--- config.mk ---
export PLATFORM = asap7
export DESIGN_NAME = rob_sn_alloc
export DESIGN_NICKNAME = d
export VERILOG_FILES = /design/src/rtl/rob_sn_alloc_pkg.sv /design/src/rtl/rob_WrapPtr.sv /design/src/rtl/rob_sn_alloc.sv
export SDC_FILE = /design/constraint.sdc
export NUM_CORES = 1
export LEC_CHECK = 0
export ABC_AREA = 1
export ABC_CLOCK_PERIOD_IN_PS = 389
export BUFFER_PORTS_ARGS = -buffer_cell BUFx2_ASAP7_75t_R
export CAP_MARGIN = 20
export CORE_ASPECT_RATIO = 0.6
export CORE_MARGIN = 1
export CORE_UTILIZATION = 40
export CORNER = TC
export DETAILED_ROUTE_END_ITERATION = 16
export SKIP_LAST_GASP = 1
export SLEW_MARGIN = 15
export SYNTH_ARGS = -nofsm -noshare
export SYNTH_HDL_FRONTEND = slang
export SYNTH_HIERARCHICAL = 1
export SYNTH_MINIMUM_KEEP_SIZE = 0
export SYNTH_SLANG_ARGS = --single-unit
--- constraint.sdc ---
# times in ps, capacitances in fF
create_clock -name clk -period 389 [get_ports clk]
set_input_delay 38.9 -clock clk [delete_from_list [all_inputs] [get_ports clk]]
set_output_delay 38.9 -clock clk [all_outputs]
set_load 0.5 [all_outputs]
--- src/rtl/rob_sn_alloc_pkg.sv ---
// Shared defaults and helpers for the ROB sequence-number allocator.
// ROB_DEPTH / ROB_BITWIDTH normally arrive from common_defs.v; fall back to sane defaults.
`ifndef ROB_DEPTH
`define ROB_DEPTH 8
`endif
`ifndef ROB_BITWIDTH
`define ROB_BITWIDTH 8
`endif

package rob_sn_alloc_pkg;

  // Sequence-number width for a given depth; never below one bit.
  function automatic int unsigned ptr_width(input int unsigned depth);
    return (depth > 1) ? $clog2(depth) : 1;
  endfunction

endpackage

--- src/rtl/rob_WrapPtr.sv ---
// Pointer register that advances by one and wraps from p_depth-1 back to 0.
module rob_WrapPtr #(
  parameter int unsigned p_depth    = 8,
  parameter int unsigned p_ptrwidth = 3
) (
  input  logic                  clk,
  input  logic                  rst,
  input  logic                  incr,
  output logic [p_ptrwidth-1:0] ptr
);

  localparam logic [p_ptrwidth-1:0] Last = p_ptrwidth'(p_depth - 1);

  logic [p_ptrwidth-1:0] ptr_q, ptr_d;

  always_comb begin
    ptr_d = ptr_q;
    if (incr) begin
      ptr_d = (ptr_q == Last) ? '0 : ptr_q + 1'b1;
    end
  end

  always_ff @(posedge clk) begin
    if (rst) begin
      ptr_q <= '0;
    end else begin
      ptr_q <= ptr_d;
    end
  end

  assign ptr = ptr_q;

endmodule

--- src/rtl/rob_sn_alloc.sv ---
// Stamps in-order requests with ROB sequence numbers and issues them through a one-entry slot.
// Optional sticky retire-underflow flag: define ROB_SN_ALLOC_ERR_EN.
module rob_sn_alloc
  import rob_sn_alloc_pkg::*;
#(
  parameter int unsigned p_depth    = `ROB_DEPTH,
  parameter int unsigned p_ptrwidth = ptr_width(p_depth),
  parameter int unsigned p_bitwidth = `ROB_BITWIDTH
) (
  input  logic                  clk,
  input  logic                  rst,
  input  logic                  req_en,
  output logic                  req_cpl,
  input  logic [p_bitwidth-1:0] req_data,
  output logic                  iss_val,
  input  logic                  iss_rdy,
  output logic [p_ptrwidth-1:0] iss_sn,
  output logic [p_bitwidth-1:0] iss_data,
  input  logic                  deq_front_cpl,
  output logic [p_ptrwidth-1:0] head_sn,
  output logic [p_ptrwidth:0]   count,
  output logic                  full,
`ifdef ROB_SN_ALLOC_ERR_EN
  output logic                  empty,
  output logic                  err
`else
  output logic                  empty
`endif
);

  localparam logic [p_ptrwidth:0] CountMax = (p_ptrwidth + 1)'(p_depth);

  logic [p_ptrwidth-1:0] tail;
  logic [p_ptrwidth:0]   count_q, count_d;
  logic                  iss_val_q;
  logic [p_ptrwidth-1:0] iss_sn_q;
  logic [p_bitwidth-1:0] iss_data_q;
  logic                  accept, retire;

  assign full    = (count_q == CountMax);
  assign empty   = (count_q == '0);
  // Capacity is taken at accept, so a full allocator stays blocked even on a same-cycle retire.
  assign accept  = req_en && !full && (!iss_val_q || iss_rdy);
  assign retire  = deq_front_cpl && !empty;
  assign req_cpl = accept;

  rob_WrapPtr #(
    .p_depth   (p_depth),
    .p_ptrwidth(p_ptrwidth)
  ) u_tail (
    .clk (clk),
    .rst (rst),
    .incr(accept),
    .ptr (tail)
  );

  rob_WrapPtr #(
    .p_depth   (p_depth),
    .p_ptrwidth(p_ptrwidth)
  ) u_head (
    .clk (clk),
    .rst (rst),
    .incr(retire),
    .ptr (head_sn)
  );

  always_comb begin
    count_d = count_q;
    unique case ({accept, retire})
      2'b10:   count_d = count_q + 1'b1;
      2'b01:   count_d = count_q - 1'b1;
      default: count_d = count_q;
    endcase
  end

  always_ff @(posedge clk) begin
    if (rst) begin
      count_q    <= '0;
      iss_val_q  <= 1'b0;
      iss_sn_q   <= '0;
      iss_data_q <= '0;
    end else begin
      count_q <= count_d;
      if (accept) begin
        iss_val_q  <= 1'b1;
        iss_sn_q   <= tail;
        iss_data_q <= req_data;
      end else if (iss_val_q && iss_rdy) begin
        iss_val_q <= 1'b0;
      end
    end
  end

`ifdef ROB_SN_ALLOC_ERR_EN
  logic err_q;

  always_ff @(posedge clk) begin
    if (rst) begin
      err_q <= 1'b0;
    end else if (deq_front_cpl && empty) begin
      err_q <= 1'b1;
    end
  end

  assign err = err_q;
`endif

  assign count    = count_q;
  assign iss_val  = iss_val_q;
  assign iss_sn   = iss_sn_q;
  assign iss_data = iss_data_q;

endmodule

Yosys cells after proc, flatten, opt, wreduce, memory -nomap -nowiden --
Cells that the tools add are included.
Word-level totals: register bits after elaboration 22, latch bits 0, memory bits (writable) 0, memory bits (read-only) 0, input bits 13, output and inout port bits 22, word-level logic and storage cells 31, memories kept 0
Cells by class: add/sub/neg operators 4, multipliers 0, div/mod/pow operators 0, magnitude comparators 0, equality and inequality tests 5, shift operators 0, muxes and demuxes 5, bitwise gates (word level) 0, reduce and logical (&&, ||, !) cells 11
Operators with widths (number):
- $pmux 4 s2 | 1
- $add 3x1->3 const B | 2
- $eq 3x3->1 const B | 2
- $mux 3 | 2
- $add 4x1->4 const B | 1
- $eq 4x4->1 const B | 1
- $logic_and 1x1->1 | 4
- $logic_not 4->1 | 1
- $reduce_bool 2->1 | 2
- $sub 4x1->4 const B | 1
- $logic_not 1->1 | 3
- $eq 2x1->1 const B | 1
- $eq 2x2->1 const B | 1
- $mux 1 | 2
- $logic_or 1x1->1 | 1

Depth between registers and ports, before layout --
Gate-level depths: netlist of run 1.
depth after elaboration 6, depth in mapped cells 10, depth with buffers taken out 10

Cells and area by module --
The synthesis of run 1 kept the hierarchy.
By module, submodules not included:
- rob_sn_alloc | times used 1, cells each 105, area each 12.932 um2, seq. area each 4.666 um2
- rob_WrapPtr | times used 2, cells each 17, area each 2.100 um2, seq. area each 0.875 um2

Worst setup path before layout of run 1 --
Ideal clock, no wire load.
kind reg2reg, start point register count_q[0] (netlist: count[0]), end point register count_q[2] (netlist: count[2]), library setup time 20.6 ps, data arrival time 289.7 ps, data required time 368.4 ps, path slack 78.7 ps, stages on the path, launching flop included 11, buffers on the path 0, period minus slack after synthesis 310.3 ps, cell sequence DFFHQNx1 NAND2x2 INVx2 AOI21x1 NOR2x2 FAx1 XNOR2x2 INVx1 NOR3x1 NOR2x1 AOI21x1
On the way: longest elaborated chain between the ends 6, elaborated cells between the ends (all ways) 13, classes of those cells 2 x add/sub; 3 x eq/ne; 1 x mux; 7 x reduce/logical
Ends and longest elaborated chain:
- from (decl) | RTL line rob_sn_alloc.sv:34 | logic [p_ptrwidth:0] count_q, count_d;
- from (signal assigned) | RTL line rob_sn_alloc.sv:83 | count_q <= count_d;
- $eq 4x4->1 | RTL line rob_sn_alloc.sv:40 | assign full = (count_q == CountMax);
- $logic_not 1->1 | RTL line rob_sn_alloc.sv:43 | assign accept = req_en && !full && (!iss_val_q || iss_rdy);
- $logic_and 1x1->1 (2 in a row) | RTL line rob_sn_alloc.sv:43
- $eq 2x1->1 / $eq 2x2->1 (equally long branches) | RTL line rob_sn_alloc.sv:69 | unique case ({accept, retire})
- $pmux 4 s2 / $reduce_bool 2->1 (equally long branches)
Parallel ways exist; a longest one is shown, timed or not. A chain may end at the register's enable or synchronous reset.

Worst setup path in the final report of run 1 --
start point register count_q[0] (netlist: count[0]), end point output port req_cpl
On the way: longest elaborated chain between the ends 4
Ends and longest elaborated chain:
- $eq 4x4->1 | RTL line rob_sn_alloc.sv:40
- $logic_not 1->1 | RTL line rob_sn_alloc.sv:43
- $logic_and 1x1->1 (2 in a row) | RTL line rob_sn_alloc.sv:43
- to (decl) | RTL line rob_sn_alloc.sv:13 | output logic req_cpl,
Every way passes these cells.

==> results of run 1 <==
how the worst max path moves through the flow:
stage,start,to,slack [ps],cells past startpoint
final,count[0],req_cpl,79,5
after global routing,count[2],req_cpl,71,5
after CTS,count[0],req_cpl,81,5
after detailed placement,count[3],count[2],92,9
after global placement,count[3],count[2],96,9
after floorplan,count[0],count[2],79,10
kinds of logic (layout without fill, tap and decap cells):
kind of cell    count (synthesis)  in the layout  share of synthesized area
buf+inv                        41             76                      0.128
compound gates                 40             40                      0.249
simple gates                   34             34                      0.228
flops                          22             22                      0.374
fa+ha+maj                       1              1                     0.0119
xor+xnor                        1              1                    0.00936
worst register-to-register path: cells and delay by family (launching register included):
family	cells	stage delay (ps)
xor+xnor	1	35
flops	1	85
compound gates	2	45
buf+inv	1	11
fa+ha+maj	1	29
simple gates	4	83
registers in the layout, summed over array words and instances, names as in the netlist:
signal / count
iss_data: 8
u_tail/ptr: 3
iss_val: 1
count: 4
iss_sn: 3
u_head/ptr: 3
cells in the mapped netlist, types with 4 or more instances:
| master | number | area share |
|---|---|---|
| AND2x2 | 4 | 0.020 |
| AOI21x1 | 6 | 0.041 |
| DFFHQNx1 | 22 | 0.37 |
| INVx1 | 29 | 0.074 |
| INVx2 | 5 | 0.017 |
| NAND2x1 | 7 | 0.036 |
| NAND3x1 | 4 | 0.037 |
| NOR2x1 | 5 | 0.026 |
| NOR2x2 | 4 | 0.034 |
| NOR3x1 | 4 | 0.037 |
| OA21x2 | 22 | 0.13 |
| OAI21x1 | 9 | 0.061 |
cells in the final DEF (no fill, tap or decap), types with 5 or more instances in the layout:
| master | n |
|---|---|
| INVx1 | 29 |
| AOI21x1 | 6 |
| NOR2x1 | 5 |
| OA21x2 | 22 |
| INVx2 | 5 |
| OAI21x1 | 9 |
| BUFx2 | 37 |
| DFFHQNx1 | 22 |
| NAND2x1 | 7 |
stage by stage:
stage | area, um2 | util | hold WS [ps]
final | 20.7 | 0.508 | 5.49
after global routing | 20.7 | 0.508 | 1.20
after CTS | 20.7 | 0.508 | 4.55
after detailed placement | 20.4 | 0.501 | 66.3
after global placement | 20.4 | 0.501 | 65.9
after floorplan | 17.1 | - | 33.6
power by group:
part           switching, mW  internal (mW)  leakage [nW]
clock                 0.0216        0.00911         0.281
combinational         0.0378         0.0277          12.4
sequential           0.00622         0.0761          4.94
total                 0.0656          0.113          17.6
metal layers:
metal  vias up  global-route usage  routed length, um  share of wire
M1         496                   -                  -              -
M2         650               0.111                128           0.42
M3          51              0.0959                135           0.44
M4          30              0.0234                 21          0.069
M5           0              0.0288                 21          0.069
M6           0                   0                  0              0
M7           -                   0                  0              0
layout make-up:
type	instances	area, um2	share of cell area
multi-input combinational	76	8.53	0.413
sequential	22	6.42	0.311
timing repair buffer	35	2.57	0.124
inverter	37	1.81	0.0875
tap	36	1.05	0.0508
clock buffer	3	0.219	0.0106
clock inverter	1	0.0729	0.00353
==> metrics.md, run 1 <==
| Metric | Value |
|---|---|
| Max-Cap Viols | `0` |
| Hold Buf Count CTS | `0` |
| Core ar. | `40.7 um2` |
| Drt pass-1 iters | `1` |
| WHS Endpoint | `iss_data[0]` |
| Vias | `1227` |
| Leak pwr | `17.6 nW` |
| Fin crit share | `0.797` |
| CTS root buffer | `BUFx2` |
| Tot GR Track Use | `0.0524` |
| Synthesized flop and latch total | `22` |
| IO buf count | `34` |
| Path category of the worst min-delay check | `in -> reg` |
| Largest net degree at the start of global routing | `19` |
| Initial Util | `0.421` |
| Post-Syn Instances | `139` |
| Final slew viol count | `0` |
| Final WL | `306 um` |
| Detailed placer's ending HPWL | `240 um` |
| Setup slack at placement | `92.1 ps` |
| Worst Skew | `4.23 ps` |
| GRT Residual Overflow | `0` |
| RSZ-0062 raised after global routing | `false` |
| Number of buffers inserted by post-CTS setup repair | `0` |
| CP Class | `reg -> out` |
| Worst path max stage delay | `74 ps` |
| Power density cells | `8640 nW/um2` |
| Clock Tree Buf Depth | `2` |
| FP Rows | `18` |
| Setup ws final | `78.9 ps` |
| Reg clk slew, reported paths | `40 ps` |
| Worst VDD drop | `2120 uV` |
| Worst r2r dst | `count[2]` |
| Final Setup Violations | `0` |
| Tmin final | `310 ps` |
| Die X | `10.4 um` |
| Top Family by Delay on Critical Path | `buffers and inverters` |
| Worst R2R Start | `count[3]` |
| Reg2Reg Depth | `9` |
| Worst-skew pair later-pin latency | `49 ps` |
| Slowest CP cell | `DFFHQNx1` |
| Mean Syn Cell Area | `0.123 um2` |
| Die area | `73.9 um2` |
| Die height | `7.07 um` |
| R2R setup slack | `88 ps` |
| F_max | `3220 MHz` |
| Final Hold Vio Count | `0` |
| DR vias/cell | `5.84` |
| Crit path buf inv count | `3` |
| Sink Count | `22` |
| Synth cell types | `23` |
| Num CTS Buffers | `3` |
| Remaining DRCs | `0` |
| Kind of end point of the critical path | `output port` |
| Slew headroom | `0.668` |
| Total Power | `179 uW` |
| Nets@finish | `189` |
| Critical Path RT | `350 ps` |
| Slew @ Worst Pin | `106 ps` |
| First-pass GRT wire length | `493 um` |
| Setup TNS Final | `0 ps` |
| Area delta synth->final | `20.6%` |
| CTS tree | `done` |
| Max Fanout on Critical Path | `18` |
| Cell area after synthesis | `17.1 um2` |
| H-tree Lvls | `1` |
| Post-route insts no fill | `210` |
| Worst hold stages | `2` |
| Register area share after synthesis | `0.374` |
| Outcome | `complete, no violations` |
| Gpl congestion | `0.515` |
| Share of cells above drive strength 1 | `0.460` |
| ANT cells | `0` |
| Ports | `35` |
| Number of fill cells | `213` |
| Async SR Flop Fraction | `0` |
| Hold Path Origin | `req_data[0]` |
| Post-cts sizing count | `0` |
| Synth Flop Type | `DFFHQNx1` |
| Initial drt markers | `0` |
| Synth Warn # | `34` |
| CP arrival | `271 ps` |
| WL per Instance | `1.46 um` |
| Syn_nets | `153` |
| Detail Route Antenna Nets | `0` |
| Vias in the first global route | `1137` |
| Cell chain of the critical path | `NAND2x2 -> INVx2 -> AOI21x1 -> BUFx3 -> BUFx2` |
| CP Launch Type | `flop` |
| Placed Cells | `206` |
No activity file was read; power rests on OpenSTA's default activity.
==> run 2: changes to the inputs <==
Settings changed: ABC_CLOCK_PERIOD_IN_PS 389 to 280, PLACE_DENSITY from default to 0.67.
Clock period 389 ps to 280 ps, I/O delays scaled along.
==> run 2 against run 1 <==
Net effect: final cell count grew 7.6%; sequential power grew 39%; final area grew 6.4%; first-iteration DRC count grew 8; clock power grew 24%; clock skew shrank 0.17 ps; critical path type unchanged; hold slack gained 7.8 ps; critical path depth is the same.
==> metrics.md, run 2 (same netlist as run 1, synthesis figures left out) <==
| Metric | Value |
|---|---|
| H-tree Lvls | `1 (unchanged)` |
| IO buf count | `34 (unchanged)` |
| GRT Residual Overflow | `0 (unchanged)` |
| Ports | `35 (unchanged)` |
| Core ar. | `40.7 um2 (unchanged)` |
| Sink Count | `22 (unchanged)` |
| Vias | `1259 (+2.6%)` |
| Commonest cells after routing, fill and taps aside | `BUFx2 (46), INVx1 (29), OA21x2 (22), DFFHQNx1 (22), OAI21x1 (9)` |
| Max reg flops | `8 (unchanged)` |
| DR vias/cell | `5.57 (-4.7%)` |
| R2R setup slack | `7 ps (-80 ps)` |
| Vias in the first global route | `1272 (+12%)` |
| Drt pass-1 iters | `2 (+1)` |
| Tmin final | `273 ps` |
| Max Fanout on Critical Path | `18 (unchanged)` |
| Worst VDD drop | `3180 uV (+50%)` |
| Die height | `7.07 um (unchanged)` |
| Number of fill cells | `222 (+4.2%)` |
| First-pass GRT wire length | `562 um (+14%)` |
| Fin crit share | `0.974` |
| Worst Skew | `4.06 ps (-0.171 ps)` |
| Path category of the worst min-delay check | `in -> reg` |
| Post-route insts no fill | `226 (+7.6%)` |
| Setup TNS Final | `0 ps (unchanged)` |
| Reg clk slew, reported paths | `37 ps (-3 ps)` |
| Slew headroom | `0.707 (+0.0396)` |
| Tot GR Track Use | `0.0581 (+0.00575)` |
| Die X | `10.4 um (unchanged)` |
| CP Launch Type | `flop` |
| ANT cells | `0 (unchanged)` |
| Detail Route Antenna Nets | `0 (unchanged)` |
| Gpl congestion | `0.520 (+0.91%)` |
| CP arrival | `245 ps (-26 ps)` |
| Worst-skew pair later-pin latency | `47 ps (-2 ps)` |
| Final Setup Violations | `0 (unchanged)` |
| Critical Path RT | `252 ps (-98 ps)` |
| Final WL | `322 um (+5.2%)` |
| Final slew viol count | `0 (unchanged)` |
| Final Hold Vio Count | `0 (unchanged)` |
| Setup slack at placement | `6.32 ps (-85.8 ps)` |
| Slew @ Worst Pin | `93.7 ps (-12.7 ps)` |
| Total Power | `257 uW (+44%)` |
| CTS tree | `done` |
| Most common cell after layout, fill and taps aside | `BUFx2` |
| Nets@finish | `206 (+9.0%)` |
| Area delta synth->final | `28.3%` |
| Placed Cells | `213 (+3.4%)` |
| CTS root buffer | `BUFx2` |
| WL per Instance | `1.42 um (-2.2%)` |
| Leak pwr | `19.4 nW (+10%)` |
| Setup ws final | `7.15 ps (-71.8 ps)` |
| Num CTS Buffers | `3 (unchanged)` |
| F_max | `3660 MHz` |
| Share of cells above drive strength 1 | `0.505 (+0.0455)` |
| Remaining DRCs | `0 (unchanged)` |
| Largest net degree at the start of global routing | `19 (unchanged)` |
| Die area | `73.9 um2 (unchanged)` |
| Clock Tree Buf Depth | `2 (unchanged)` |
| CP Class | `reg -> out` |
| Initial Util | `0.421 (unchanged)` |
| Detailed placer's ending HPWL | `260 um (+8.4%)` |
| Max-Cap Viols | `0 (unchanged)` |
| FP Rows | `18 (unchanged)` |
| Power density cells | `11700 nW/um2 (+35%)` |
| RSZ-0062 raised after global routing | `true` |
| Kind of end point of the critical path | `output port` |
| Outcome | `complete, no violations` |
| Initial drt markers | `8 (+8)` |
| Final design utilization | `0.540 (+0.0323)` |
[run 2: final timing paths]
| kind | start | end | depth (start not counted) |
|---|---|---|---|
| max | count[0] | req_cpl | 5 |
| min | req_data[1] | iss_data[1] | 3 |
| max reg2reg | count[3] | count[2] | 9 |
| min reg2reg | u_head/ptr[2] | u_head/ptr[2] | 3 |
[run 2: per-layer routing]
| layer | vias up | track usage | routed length (um) |
|---|---|---|---|
| M5 | 0 | 0.0194 | 16 |
| M2 | 641 | 0.123 | 129 |
| M7 | - | 0 | 0 |
| M1 | 528 | - | - |
| M6 | 0 | 0 | 0 |
| M4 | 23 | 0.0277 | 30 |
| M3 | 67 | 0.114 | 145 |
[run 2: area by class of cell]
cell class                 instances  area (um2)  area share
sequential                        22        6.42       0.292
inverter                          37        1.81      0.0823
timing repair buffer              52        3.95       0.180
multi-input combinational         76        8.53       0.388
tap                               36        1.05      0.0478
clock buffer                       3       0.219     0.00995
[run 2: where the power goes]
group | internal [mW] | total (mW) | switching [mW]
Clock | 0.0113 | 0.0382 | 0.0269
Sequential | 0.106 | 0.114 | 0.00820
Combinational | 0.0488 | 0.105 | 0.0560
Total | 0.166 | 0.257 | 0.0911
[run 2: through the flow]
| stage | cell area [um2] | hold slack, ps |
|---|---|---|
| after CTS | 21.9 | 13.3 |
| after global routing | 22.0 | 11.2 |
| after global placement | 21.0 | 55.2 |
| final | 22.0 | 13.3 |
| after detailed placement | 21.0 | 55.5 |
| after floorplan | 17.1 | 22.7 |
[run 2: what timing repair did]
| action | CTS | global route |
|---|---|---|
| hold endpoints to repair | 10 | 0 |
| gates resized for setup | 1 | 1 |
| setup endpoints to repair | 1 | 2 |
| setup buffers | 0 | 1 |
| pin swaps | 0 | 2 |
| hold buffers | 9 | 0 |
[run 2: worst max-delay path, stage by stage, from the launching register on]
cell and delay [ps]:
DFFHQNx1 67, NAND2x2 26, INVx2 12, AOI21x1 21, BUFx5 40, BUFx2 26
